==> config.mk <==
export PLATFORM = asap7
export DESIGN_NAME = config_port_arbiter
export DESIGN_NICKNAME = d
export VERILOG_FILES = /design/src/rtl/config_port_arbiter.sv
export SDC_FILE = /design/constraint.sdc
export NUM_CORES = 1
export LEC_CHECK = 0
export BUFFER_PORTS_ARGS = -buffer_cell BUFx3_ASAP7_75t_R
export CORE_MARGIN = 1
export CORE_UTILIZATION = 54
export CORNER = BC
export DETAILED_ROUTE_END_ITERATION = 16
export MAX_ROUTING_LAYER = M5
export PLACE_DENSITY = 0.82
export SLEW_MARGIN = 0
export SYNTH_ARGS = -nofsm -noshare
export SYNTH_HDL_FRONTEND = slang
export SYNTH_SLANG_ARGS = --single-unit
==> constraint.sdc <==
# times in ps, capacitances in fF
create_clock -name clk_in -period 384 [get_ports clk_in]
set_clock_uncertainty 15 [all_clocks]
set_input_delay 38.4 -clock clk_in [delete_from_list [all_inputs] [get_ports clk_in]]
set_output_delay 38.4 -clock clk_in [all_outputs]
set_load 3 [all_outputs]
==> src/rtl/config_port_arbiter.sv <==
// config_port_arbiter: shares the single command port of the flash-backed
// configuration register between requester A (host endpoint) and requester B
// (internal sequencer). One command at a time: latch the command, pulse the
// trigger once, then hold the buses stable for a per-opcode wait, because the
// config block has no busy flag.
// Build option: define CFG_ARB_FIXED_PRIO_EN to make A win every tie.
// When it is undefined (the default), ties alternate round-robin.
module config_port_arbiter #(
  parameter logic [31:0] GET_WAIT  = 32'd128,
  parameter logic [31:0] SET_WAIT  = 32'd128,
  parameter logic [31:0] LOAD_WAIT = 32'd1_000_000,
  parameter logic [31:0] SAVE_WAIT = 32'd400_000_000
) (
  input  logic        clk_in,
  input  logic        rst_in,
  input  logic        a_req_in,
  input  logic [15:0] a_addr_in,
  input  logic [15:0] a_data1_in,
  input  logic [15:0] a_data2_in,
  output logic        a_ack_out,
  output logic        a_err_out,
  output logic [15:0] a_data_out,
  input  logic        b_req_in,
  input  logic [15:0] b_addr_in,
  input  logic [15:0] b_data1_in,
  input  logic [15:0] b_data2_in,
  output logic        b_ack_out,
  output logic        b_err_out,
  output logic [15:0] b_data_out,
  output logic        cfg_trig_out,
  output logic [15:0] cfg_addr_out,
  output logic [15:0] cfg_data1_out,
  output logic [15:0] cfg_data2_out,
  input  logic [15:0] cfg_data_in,
  output logic        busy_out
);

  typedef enum logic [2:0] {
    ST_IDLE,
    ST_GRANT,
    ST_ISSUE,
    ST_WAIT,
    ST_DONE
  } state_t;

  state_t      state;
  state_t      next_state;
  logic        grant_b;
  logic        pick_b;
  logic        err_flag;
  logic        capture;
  logic [31:0] wait_cnt;
  logic [31:0] wait_load;
  logic [15:0] sel_addr;
  logic [15:0] sel_data1;
  logic [15:0] sel_data2;
  logic [7:0]  sel_op;
  logic [15:0] cfg_addr;
  logic [15:0] cfg_data1;
  logic [15:0] cfg_data2;
  logic [15:0] a_data;
  logic [15:0] b_data;
`ifndef CFG_ARB_FIXED_PRIO_EN
  logic        last_grant_b;
`endif

  // Choose who wins the next grant when leaving IDLE.
  always_comb begin
    pick_b = 1'b0;
`ifdef CFG_ARB_FIXED_PRIO_EN
    pick_b = !a_req_in;
`else
    pick_b = b_req_in && (!a_req_in || !last_grant_b);
`endif
  end

  // Route the winner's command fields and pick its hold time (zero counts as one).
  always_comb begin
    sel_addr  = grant_b ? b_addr_in  : a_addr_in;
    sel_data1 = grant_b ? b_data1_in : a_data1_in;
    sel_data2 = grant_b ? b_data2_in : a_data2_in;
    sel_op    = sel_addr[15:8];
    case (sel_op)
      8'h00:   wait_load = GET_WAIT;
      8'h01:   wait_load = SET_WAIT;
      8'h02:   wait_load = LOAD_WAIT;
      default: wait_load = SAVE_WAIT;
    endcase
    if (wait_load == 32'd0) begin
      wait_load = 32'd1;
    end
  end

  // Next-state logic for the command sequencer.
  always_comb begin
    next_state = state;
    case (state)
      ST_IDLE:  if (a_req_in || b_req_in) next_state = ST_GRANT;
      ST_GRANT: next_state = (sel_op > 8'h03) ? ST_DONE : ST_ISSUE;
      ST_ISSUE: next_state = ST_WAIT;
      ST_WAIT:  if (wait_cnt <= 32'd1) next_state = ST_DONE;
      ST_DONE:  next_state = ST_IDLE;
      default:  next_state = ST_IDLE;
    endcase
  end

  // Read data is sampled on the final hold cycle of a get.
  assign capture = (state == ST_WAIT) && (wait_cnt <= 32'd1) && (cfg_addr[15:8] == 8'h00);

  // State register.
  always_ff @(posedge clk_in or posedge rst_in) begin
    if (rst_in) begin
      state <= ST_IDLE;
    end else begin
      state <= next_state;
    end
  end

  // Remember the current winner; the fairness pointer moves only on completion.
  always_ff @(posedge clk_in or posedge rst_in) begin
    if (rst_in) begin
      grant_b <= 1'b0;
`ifndef CFG_ARB_FIXED_PRIO_EN
      last_grant_b <= 1'b1;
`endif
    end else begin
      if (state == ST_IDLE && (a_req_in || b_req_in)) begin
        grant_b <= pick_b;
      end
`ifndef CFG_ARB_FIXED_PRIO_EN
      if (state == ST_DONE) begin
        last_grant_b <= grant_b;
      end
`endif
    end
  end

  // Latch the command buses at grant; they stay frozen until the next grant.
  always_ff @(posedge clk_in or posedge rst_in) begin
    if (rst_in) begin
      cfg_addr  <= 16'h0000;
      cfg_data1 <= 16'h0000;
      cfg_data2 <= 16'h0000;
      err_flag  <= 1'b0;
    end else if (state == ST_GRANT) begin
      cfg_addr  <= sel_addr;
      cfg_data1 <= sel_data1;
      cfg_data2 <= sel_data2;
      err_flag  <= (sel_op > 8'h03);
    end
  end

  // Hold-time counter: loaded at grant, counts down in WAIT and stops at one.
  always_ff @(posedge clk_in or posedge rst_in) begin
    if (rst_in) begin
      wait_cnt <= 32'd0;
    end else if (state == ST_GRANT) begin
      wait_cnt <= wait_load;
    end else if (state == ST_WAIT && wait_cnt > 32'd1) begin
      wait_cnt <= wait_cnt - 32'd1;
    end
  end

  // Per-requester read data; only the winner of a get is updated.
  always_ff @(posedge clk_in or posedge rst_in) begin
    if (rst_in) begin
      a_data <= 16'h0000;
      b_data <= 16'h0000;
    end else if (capture) begin
      if (grant_b) begin
        b_data <= cfg_data_in;
      end else begin
        a_data <= cfg_data_in;
      end
    end
  end

  assign cfg_trig_out  = (state == ST_ISSUE);
  assign cfg_addr_out  = cfg_addr;
  assign cfg_data1_out = cfg_data1;
  assign cfg_data2_out = cfg_data2;
  assign busy_out      = (state != ST_IDLE);
  assign a_ack_out     = (state == ST_DONE) && !grant_b;
  assign b_ack_out     = (state == ST_DONE) && grant_b;
  assign a_err_out     = a_ack_out && err_flag;
  assign b_err_out     = b_ack_out && err_flag;
  assign a_data_out    = a_data;
  assign b_data_out    = b_data;

endmodule

# Word-level counts from Yosys, hierarchy flattened
# Index checks and enable logic that the tools add are counted.
[word_totals]
in_bits = 116
out_inout_bits = 86
regBits = 118
[op_classes]
n_eq_ne = 8
add_sub_neg = 1
reduce_logical = 24
n_lt_le_gt_ge = 3
muxes = 11
n_bitwise = 1
[ops]
columns = ["op", "count"]
rows = [
  ["$mux 32", 3],
  ["$pmux 29 s2", 1],
  ["$mux 16", 3],
  ["$gt 32x1->1 const B", 1],
  ["$le 32x1->1 const B", 1],
  ["$logic_not 32->1", 1],
  ["$sub 32x1->32 const B", 1],
  ["$logic_not 8->1", 2],
  ["$pmux 3 s4", 1],
  ["$logic_and 1x1->1", 9],
  ["$mux 3", 3],
  ["$eq 8x1->1 const B", 1],
  ["$eq 8x2->1 const B", 1],
  ["$gt 8x2->1 const B", 1],
  ["$eq 3x2->1 const B", 2],
  ["$reduce_and 2->1", 3],
  ["$ne 2x2->1 const B", 2],
  ["$eq 3x1->1 const B", 1],
  ["$eq 3x3->1 const B", 1],
  ["$logic_not 1->1", 3],
  ["$logic_not 3->1", 1],
  ["$reduce_bool 3->1", 1],
  ["$logic_or 1x1->1", 2],
  ["$reduce_bool 2->1", 1],
  ["other kinds (2)", 2],
]

# Longest topological paths before layout
# Gate-level depths: netlist of run 1.
[depth]
word_depth = 7
mapped_depth = 9
ltp_nobuf = 6

# Worst setup path before layout of run 1
# Ideal clock, no wire load.
[synth_timing]
path_type = "reg2reg"
start = "register wait_cnt[4]"
end = "register a_data[10] (netlist: a_data_out[10])"
arrival_time_ps = 218.9
n_path_buf = 2
required_time_ps = 354.4
path_stages_with_launch = 9
period_less_slack_ps = 248.6
path_slack_ps = 135.4
cell_sequence = "DFFASRHQNx1 -> BUFx6f -> AND4x2 -> AND5x2 -> NAND3x2 -> OR4x2 -> BUFx6f -> NAND2x1 -> OA21x2"
[synth_between]
elab_chain_cells = 4
[synth_rtl]
columns = ["element", "line", "text"]
rows = [
  ["start, declared", "52", "logic [31:0] wait_cnt;"],
  ["start signal, assigned", "158", "wait_cnt <= wait_load;"],
  ["start signal, assigned", "160", "wait_cnt <= wait_cnt - 32'd1;"],
  ["$le 32x1->1", "108", "assign capture = (state == ST_WAIT) && (wait_cnt <= 32'd1) && (cfg_addr[15:8] == 8'h00);"],
  ["$logic_and 1x1->1 (2 in a row)", "108", ""],
  ["$reduce_and 2->1 (no line)", "n/a", ""],
  ["end signal, assigned", "173", "a_data <= cfg_data_in;"],
  ["end, declared", "61", "logic [15:0] a_data;"],
]
# Every way passes these cells.
# A chain may end at the register's enable or synchronous reset.

# Worst setup path after layout of run 1
[layout_timing]
start = "register wait_cnt[4]"
end = "register a_data[7] (netlist: a_data_out[7])"
# The elaborated chain is that of the path after synthesis.

==> results of run 1 <==
sequential cells by signal (all words and copies together) (netlist names):
register       cells
a_data_out        16
b_data_out        16
cfg_addr_out      16
cfg_data1_out     16
cfg_data2_out     16
err_flag           1
grant_b            1
last_grant_b       1
state              3
wait_cnt          32
layout make-up:
| type | instances | area (µm²) | area share, % |
|---|---|---|---|
| sequential | 118 | 44.73 | 31.27 |
| multi-input combinational | 413 | 42.47 | 29.69 |
| timing repair buffer | 455 | 36.28 | 25.36 |
| clock inverter | 10 | 0.8602 | 0.6013 |
| tap | 98 | 2.858 | 1.998 |
| clock buffer | 21 | 3.980 | 2.782 |
| tie | 118 | 5.161 | 3.608 |
| inverter | 153 | 6.721 | 4.698 |
metal layers:
metal	GRT usage (%)	wire, µm
M7	-	0
M6	-	0
M5	4.863	138
M4	4.744	401
M3	31.64	1558
M2	30.25	882
power by group through the flow:
stage	logic, W	registers, W	clock network [W]
after floorplan	0.0000243	0.000327	0
after global placement	0.0000661	0.000325	0
after detailed placement	0.0000666	0.000325	0
after CTS	0.0000966	0.000318	0.000515
after global routing	0.000107	0.000317	0.000531
final	0.000104	0.000317	0.000516
through the flow:
stage	util (%)	hold WS, ps
after floorplan	-	23.04
after global placement	67.89	23.86
after detailed placement	67.89	24.21
after CTS	80.04	-11.68
after global routing	80.74	-0.01076
final	80.74	2.223
what timing repair did:
action | 4_1_cts | 5_1_grt
endpoints found under the setup margin | 0 | 0
hold endpoints to repair | 114 | 8
hold buffers | 229 | 17
resized for setup | 0 | 0
how the worst max path moves through the flow:
stage,start,endpoint,cells past startpoint
final,wait_cnt[4]$_DFFE_PP0P_,a_data_out[7]$_DFFE_PP0P_,7
after detailed placement,wait_cnt[4]$_DFFE_PP0P_,a_data_out[11]$_DFFE_PP0P_,6
after floorplan,rst_in,last_grant_b$_DFFE_PP1P_,1
after global placement,wait_cnt[4]$_DFFE_PP0P_,a_data_out[0]$_DFFE_PP0P_,6
after CTS,wait_cnt[4]$_DFFE_PP0P_,a_data_out[7]$_DFFE_PP0P_,7
after global routing,wait_cnt[4]$_DFFE_PP0P_,a_data_out[7]$_DFFE_PP0P_,7
worst max-delay path, cell delays in order, from the launching register on:
cell and delay (ps):
DFFASRHQNx1 59, AND4x2 39, AND5x2 35, NAND3x2 13, OR4x2 75, NAND2x1 24
OA21x2 19, BUFx2 13
cells in the final DEF, fill, tap and decap left out, types with 22 or more instances in the layout:
| master | Yosys | final |
|---|---|---|
| DFFASRHQNx1 | 118 | 118 |
| BUFx3 | 5 | 208 |
| OA211x2 | 59 | 59 |
| INVx1 | 152 | 151 |
| AOI21x1 | 58 | 58 |
| AND3x1 | 31 | 31 |
| AO21x1 | 22 | 22 |
| BUFx2 | 25 | 248 |
| NAND2x1 | 98 | 98 |
| TIEHIx1 | 1 | 118 |
| OA21x2 | 48 | 48 |
cell families (layout without fill, tap and decap cells):
family	after synthesis	in the layout	synth area share [%]
simple gates	205	205	19.64
flops	118	118	45.96
other cells	1	118	0.04494
buf+inv	191	639	10.38
compound gates	207	207	23.82
xor+xnor	1	1	0.1648
==> flow_summary.toml, run 1 <==
[clock_network]
htreeDepth = 4
clkSlewWorstSetupHoldPaths_ps = 11
cts-root-buf = "BUFx4"
clock_path_buffers = 2
clock_latency_ps = 65
tritoncts = "built"
cts_setup_buffers = 0
cts_buffers = 17
clkSinkCount = 118

[power_and_ir_drop]
power_frac_seq_pct = 33.9
ir_drop_mv = 3.565
pwr-share-comb_pct = 11.1
power.internal_w = 0.0006775
clkPwrFrac_pct = 55.1
p_switching_w = 0.0002597
p_total_w = 0.0009373
p_leak_nw = 97.36
p_per_area_nw_per_um2 = 6552
p_sw_share_pct = 27.71

[routing]
antenna_left = 0
drt_first_pass_iters = 4
avgRoutedWirePerCell_um = 2.151
dr.first_iter.drc_count = 278
via_per_inst = 6.853
route.detailed.drc = 0
routed_wirelength_um = 2981
num_vias = 9498

[timing]
slew_violations = 0
period_needed_ps = 321.8
fmax_mhz = 3108
fin_crit_sh_pct = 83.79
rsz0062_at_grt = "no"
worstMarginPinSlew_ps = 185.8
setup_slack_ps = 62.23
hold_violations = 0
maxSlewHeadroom_pct = 41.94
setup_viol = 0
tns_ps = 0

[worst_setup_path]
crit_path_end_kind = "flip-flop"
worst-r2r-setup-slack_ps = 62
path_class = "flip-flop to flip-flop"
worstPathRequired_ps = 415
rr_endpoint = "a_data_out[7]$_DFFE_PP0P_"
start_kind = "flip-flop"
r2r_cells = 7
arrival_ps = 353
crit_fanout = 32
worstReg2RegStart = "wait_cnt[4]$_DFFE_PP0P_"

[yosys]
synth_area_leaders = "DFFASRHQNx1 46%, NAND2x1 8.8%, OA211x2 7.1%, AOI21x1 7.0%, INVx1 6.8%"
synth.most_common_cell = "INVx1"
ys_top_cells_by_count = "152 x INVx1, 118 x DFFASRHQNx1, 98 x NAND2x1"
syn_inst = 723
synth_area_um2 = 97.34
yosys_warnings = 1
yosysTopAreaCellShare_pct = 45.96
ys_types = 37
synth.yosys.seq_area_share_pct = 45.96
async_reset_ff_share_pct = 100.0
synth_top_cell_by_area = "DFFASRHQNx1"
syn_area_per_cell_um2 = 0.1346
ys_seq_elements = 118
synth_flop_cell = "DFFASRHQNx1"

[global_routing]
overflow = 0
grt_util_all_layers_pct = 19.11
grt_pass1_vias = 8738
grt_max_degree = 62
grt_pass1_wl_um = 4512

[placed_design]
dpl_cell_area_um2 = 120.3
portBuffers = 201
place_hpwl_um = 1664
dp_cells = 1109
gp_congestion = 0.6336
post-place-ws_ps = 92.38

[worst_hold_path]
min_path_cells = 5
hp-start = "b_addr_in[7]"
hold_end = "cfg_addr_out[7]$_DFFE_PP0P_"
hp-class = "input pin to flip-flop"

[final_layout]
final_nets = 1392
instances_no_fill = 1386
num-fill-cells = 637
stdcell_area_um2 = 143.1
area_growth_pct = 46.97
antenna_cells = 0
drive_above_1_share_pct = 48.60

[job]
maxCapViolCount = 0

[floorplanning]
io_pins = 202
initial_core_util_pct = 54.94
die_y_um = 15.43
rows = 49
core-area_um2 = 177.2
die_w_um = 15.43
dieArea_um2 = 237.9

[outcome]
outcome = "complete, no violations"
Power figures use the tool's default switching activity.
==> run 2, diff against run 1 <==
==> constraint.sdc (replaced) <==
# times in ps, capacitances in fF
create_clock -name clk_in -period 320 [get_ports clk_in]
set_clock_uncertainty 15 [all_clocks]
set_input_delay 32 -clock clk_in [delete_from_list [all_inputs] [get_ports clk_in]]
set_output_delay 32 -clock clk_in [all_outputs]
set_load 3 [all_outputs]
==> run 2 against run 1 <==
  * Worst setup slack got worse by 52 ps
  * Largest power group unchanged
  * Non-clock buffer count increased by 17
  * First-iteration DRC count decreased by 20%
  * Sequential power increased by 20%
  * Utilization increased by 0.99 points
  * Highest routed layer unchanged
  * Global-route usage decreased by 0.92 points
  * Register-to-register slack got worse by 44 ps
  * Cell count increased by 1.2%
==> flow_summary.toml, run 2 (synthesis results as in run 1) <==
[floorplanning]
initial_core_util_pct = 54.94
dieArea_um2 = 237.9
io_pins = 202
die_w_um = 15.43
core-area_um2 = 177.2
rows = 49
die_y_um = 15.43

[timing]
fmax_mhz = 3226
slew_violations = 0
period_needed_ps = 310.0
maxSlewHeadroom_pct = 53.56
hold_violations = 0
tns_ps = 0
worstMarginPinSlew_ps = 148.6
setup_viol = 0
fin_crit_sh_pct = 96.86
rsz0062_at_grt = "no"

[final_layout]
final_nets = 1409
largest_register = "wait_cnt"
drive_above_1_share_pct = 49.27
layout_commonest_cell = "BUFx2"
layout_common_cells = "260 x BUFx2, 209 x BUFx3, 151 x INVx1"
postLayoutCoreUtil_pct = 81.73
instances_no_fill = 1403
antenna_cells = 0
area_growth_pct = 48.77
largest_reg_flops = 32

[worst_setup_path]
crit_path_end_kind = "output pin"
path_cells = "INVx2 > BUFx5 > NOR2x1 > AND2x2 > BUFx3"
crit_cells = 5
crit_fanout = 52
rr_endpoint = "b_data_out[15]$_DFFE_PP0P_"
r2r_cells = 8
path_class = "flip-flop to output pin"
crit_slowest_cell = "DFFASRHQNx1"
worstReg2RegStart = "wait_cnt[17]$_DFFE_PP0P_"
arrival_ps = 263
worstSetupEndpoint = "a_err_out"
crit_buf_inv = 3
worstPathRequired_ps = 273
worst-r2r-setup-slack_ps = 18
start_kind = "flip-flop"
cp-startpoint = "grant_b$_DFFE_PP0P_"
worst_path_dominant_cell_family = "buffers and inverters"
cp_slowest_stage_delay_ps = 62

[routing]
via_per_inst = 6.829
drt_first_pass_iters = 6
avgRoutedWirePerCell_um = 2.119
dr.first_iter.drc_count = 222
num_vias = 9581
route.detailed.drc = 0
routed_wirelength_um = 2973
antenna_left = 0

[power_and_ir_drop]
pwr-share-comb_pct = 11.0
p_switching_w = 0.0003120
ir_drop_mv = 3.744
power.internal_w = 0.0008499
p_per_area_nw_per_um2 = 8024
p_total_w = 0.001162
p_sw_share_pct = 26.85
p_leak_nw = 99.30
power_frac_seq_pct = 32.8
clkPwrFrac_pct = 56.2

[job]
maxCapViolCount = 0

[clock_network]
tritoncts = "built"
clock_latency_ps = 63
clock_path_buffers = 2
clkSinkCount = 118
cts_buffers = 17
cts-root-buf = "BUFx4"
htreeDepth = 4
cts_setup_buffers = 0
clkSlewWorstSetupHoldPaths_ps = 12

[global_routing]
grt_util_all_layers_pct = 18.19
grt_pass1_wl_um = 4334
overflow = 0
grt_pass1_vias = 8470
grt_max_degree = 53

[placed_design]
dp_cells = 1113
gp_congestion = 0.6361
place_hpwl_um = 1650
portBuffers = 201

[worst_hold_path]
hp-class = "input pin to async pin"

[outcome]
outcome = "complete, no violations"
## run 2: final cells by class
| type | count | area, µm² |
|---|---|---|
| multi-input cells | 413 | 42.47 |
| flip-flops and latches | 118 | 44.73 |
| inverters | 153 | 6.721 |
| clock buffers | 22 | 4.374 |
| repair buffers | 472 | 37.72 |
| fillers | 623 | 32.37 |
| tie cells | 118 | 5.161 |
| well taps | 98 | 2.858 |
| clock inverters | 9 | 0.7727 |
## run 2: worst reg2reg max path, stage delays in order, from the launching register on
cell	delay (ps)
DFFASRHQNx1	55
AND2x2	25
AND5x1	45
NAND3x2	18
OR4x2	53
BUFx3	30
NAND2x1	15
OA21x2	17
BUFx2	13
## run 2: how the worst min path moves through the flow
| stage | end | slack [ps] |
|---|---|---|
| global placement | cfg_data2_out[7]$_DFFE_PP0P_ | 24 |
| global route | a_data_out[10]$_DFFE_PP0P_ | 3 |
| floorplan | a_data_out[0]$_DFFE_PP0P_ | 22 |
| CTS | cfg_addr_out[7]$_DFFE_PP0P_ | -18 |
| finish | cfg_data1_out[13]$_DFFE_PP0P_ | 3 |
| detailed placement | cfg_data1_out[11]$_DFFE_PP0P_ | 24 |
## run 2: metrics by stage
stage	instance area, µm²	setup slack (ps)	hold WS, ps
4_1_cts	142.8	7.455	-18.21
3_3_place_gp	120.8	46.48	23.95
3_5_place_dp	120.8	42.88	24.30
5_1_grt	144.8	2.587	2.535
2_1_floorplan	102.5	71.43	21.88
6_report	144.8	10.04	2.840
## run 2: power groups by stage
stage / clock (W) / combinational [W] / sequential, W
CTS: 0.000650 / 0.000117 / 0.000381
global route: 0.000672 / 0.000132 / 0.000381
finish: 0.000654 / 0.000127 / 0.000381
floorplan: 0 / 0.0000292 / 0.000391
global placement: 0 / 0.0000799 / 0.000390
detailed placement: 0 / 0.0000804 / 0.000390
## run 2: what timing repair did
item	CTS	global route
resized for setup	2	1
hold buffers	231	28
endpoints found under the hold margin	124	50
endpoints found under the setup margin	1	1
## run 2: routing by layer
layer  GRT usage (%)  vias up  wire length, µm
M1                 -     3406                -
M2             31.14     5014              928
M3             28.60     1003             1487
M4             3.750      158              412
M5             4.880        0              144
M6                 -        0                0
M7                 -        -                0
==> run 3, diff against run 2 <==
--- a/config.mk
+++ b/config.mk
@@ -7,11 +7,11 @@
 export LEC_CHECK = 0
 export BUFFER_PORTS_ARGS = -buffer_cell BUFx3_ASAP7_75t_R
 export CORE_MARGIN = 1
-export CORE_UTILIZATION = 54
+export CORE_UTILIZATION = 50
 export CORNER = BC
 export DETAILED_ROUTE_END_ITERATION = 16
 export MAX_ROUTING_LAYER = M5
-export PLACE_DENSITY = 0.82
+export PLACE_DENSITY = 0.77
 export SLEW_MARGIN = 0
 export SYNTH_ARGS = -nofsm -noshare
 export SYNTH_HDL_FRONTEND = slang
--- a/constraint.sdc
+++ b/constraint.sdc
@@ -3,4 +3,4 @@
 set_clock_uncertainty 15 [all_clocks]
 set_input_delay 32 -clock clk_in [delete_from_list [all_inputs] [get_ports clk_in]]
 set_output_delay 32 -clock clk_in [all_outputs]
-set_load 3 [all_outputs]
+set_load 5 [all_outputs]
==> run 3 against run 2 <==
  * The run now ends with negative setup slack unresolved
  * Utilization shrank 5.7 points
  * Sequential cell count unchanged
  * Global-route usage decreased by 1.9 points
  * Via count fell by 4.5%
  * Largest power group unchanged
  * Largest cell class unchanged
  * Non-clock buffer count up 1
  * Clock power is 1% higher
  * Clock-buffer cell count rose by 2
  * Power is 0.43% higher
  * Hold slack better by 0.21 ps
==> flow_summary.toml, run 3 (synthesis results as in run 1) <==
[placed_design]
dp_cells = 1115
place_hpwl_um = 1682
dpl_cell_area_um2 = 120.8
portBuffers = 201
gp_congestion = 0.6076

[timing]
fin_crit_sh_pct = 106.1
rsz0062_at_grt = "no"
fmax_mhz = 2945
setup_viol = 2
worstMarginPinSlew_ps = 139.3
hold_violations = 0
setup_slack_ps = -19.61
period_needed_ps = 339.6
slew_violations = 0
maxSlewHeadroom_pct = 56.48

[global_routing]
grt_pass1_wl_um = 4064
grt_util_all_layers_pct = 16.27
grt_max_degree = 67
overflow = 0
grt_pass1_vias = 8294

[worst_setup_path]
crit_slowest_cell = "DFFASRHQNx1"
crit_buf_inv = 3
arrival_ps = 293
start_kind = "flip-flop"
path_cells = "INVx2 > BUFx6f > NOR2x1 > AND2x2 > BUFx3"
cp_slowest_stage_delay_ps = 62
worstReg2RegStart = "grant_b$_DFFE_PP0P_"
worstPathRequired_ps = 273
r2r_cells = 7
path_class = "flip-flop to output pin"
crit_path_end_kind = "output pin"
crit_fanout = 66
worst_path_dominant_cell_family = "buffers and inverters"
worst-r2r-setup-slack_ps = 9
rr_endpoint = "a_data_out[9]$_DFFE_PP0P_"

[routing]
routed_wirelength_um = 2728
drt_first_pass_iters = 4
dr.first_iter.drc_count = 307
antenna_left = 0
via_per_inst = 6.493
route.detailed.drc = 0
num_vias = 9149
avgRoutedWirePerCell_um = 1.936

[power_and_ir_drop]
power_frac_seq_pct = 32.6
p_leak_nw = 99.54
clkPwrFrac_pct = 56.6
power.internal_w = 0.0008595
pwr-share-comb_pct = 10.7
p_switching_w = 0.0003074
p_per_area_nw_per_um2 = 8037
ir_drop_mv = 4.231
p_sw_share_pct = 26.34

[floorplanning]
dieArea_um2 = 254.5
io_pins = 202
rows = 51
core-area_um2 = 191.1
die_y_um = 15.95
initial_core_util_pct = 50.93
die_w_um = 15.95

[outcome]
violations = "negative setup slack"
outcome = "complete, but fails checks"

[job]
maxCapViolCount = 0

[final_layout]
final_nets = 1410
stdcell_area_um2 = 145.2
antenna_cells = 0
largest_reg_flops = 32
largest_register = "wait_cnt"
drive_above_1_share_pct = 49.35
layout_commonest_cell = "BUFx2"
area_growth_pct = 49.18
instances_no_fill = 1409
layout_common_cells = "264 x BUFx2, 206 x BUFx3, 151 x INVx1"

[worst_hold_path]
hp-start = "a_addr_in[9]"
min_path_cells = 6
hold_end = "cfg_addr_out[9]$_DFFE_PP0P_"
hp-class = "input pin to flip-flop"

[clock_network]
clock_latency_ps = 62
post_cts_resized = 0
cts-root-buf = "BUFx4"
clkSinkCount = 118
htreeDepth = 4
cts_buffers = 17
clkSlewWorstSetupHoldPaths_ps = 11
tritoncts = "built"
clock_path_buffers = 2
run 3: cell count changes in the layout (fill, tap and decap cells not counted), moves of 2 or more:
| cell | delta |
|---|---|
| BUFx2 | +4 |
| BUFx6f | +2 |
| BUFx3 | -3 |
| BUFx8 | +2 |
| INVx3 | -2 |
run 3: final cells by class:
| type | count | area, µm² |
|---|---|---|
| Clock inverter | 8 | 0.7290 |
| Inverter | 153 | 6.721 |
| Fill cell | 807 | 45.90 |
| Multi-Input combinational cell | 413 | 42.47 |
| Tap cell | 102 | 2.974 |
| Clock buffer | 24 | 4.564 |
| Tie cell | 118 | 5.161 |
| Timing Repair Buffer | 473 | 37.85 |
| Sequential cell | 118 | 44.73 |
run 3: per-stage QoR:
stage	setup slack [ps]	setup TNS, ps	util [%]	hold slack [ps]	power (W)
4_1_cts	10.99	0	74.80	-18.90	0.001162
3_5_place_dp	51.17	0	63.22	24.26	0.0004691
5_1_grt	8.311	0	75.98	0.8373	0.001195
3_3_place_gp	52.23	0	63.22	23.87	0.0004688
2_1_floorplan	71.43	0	-	21.88	0.0004199
6_report	-19.61	-25.69	75.98	3.048	0.001167
run 3: worst max-delay path by stage:
stage	startpoint	endpoint	cells past startpoint
finish	grant_b$_DFFE_PP0P_	a_err_out	5
global placement	wait_cnt[4]$_DFFE_PP0P_	wait_cnt[23]$_DFFE_PP0P_	6
detailed placement	wait_cnt[4]$_DFFE_PP0P_	wait_cnt[23]$_DFFE_PP0P_	6
global route	grant_b$_DFFE_PP0P_	a_err_out	5
floorplan	wait_cnt[4]$_DFFE_PP0P_	a_data_out[10]$_DFFE_PP0P_	8
CTS	grant_b$_DFFE_PP0P_	a_err_out	5
run 3: worst register-to-register path: stages, from the launching register on:
cell and delay (ps):
DFFASRHQNx1 62, INVx2 24, BUFx6f 25, OR4x2 95, BUFx6f 24, NAND2x1 24, OA21x2 17, BUFx2 12
run 3: power groups by stage:
| stage | clock network [W] | registers [W] | logic (W) |
|---|---|---|---|
| final | 0.000661 | 0.000381 | 0.000125 |
| after CTS | 0.000665 | 0.000381 | 0.000116 |
| after floorplan | 0 | 0.000391 | 0.0000292 |
| after global placement | 0 | 0.000390 | 0.0000793 |
| after detailed placement | 0 | 0.000390 | 0.0000796 |
| after global routing | 0.000684 | 0.000381 | 0.000130 |
run 3: what timing repair did:
action	CTS	global route
endpoints found under the hold margin	109	9
hold buffers	231	31
setup buffers	0	0
run 3: routing by layer:
metal	wire length, µm	GRT usage [%]	vias to the layer above
M5	124	4.145	0
M7	0	-	-
M1	-	-	3409
M4	362	3.266	122
M6	0	-	0
M3	1370	26.15	760
M2	871	27.46	4858
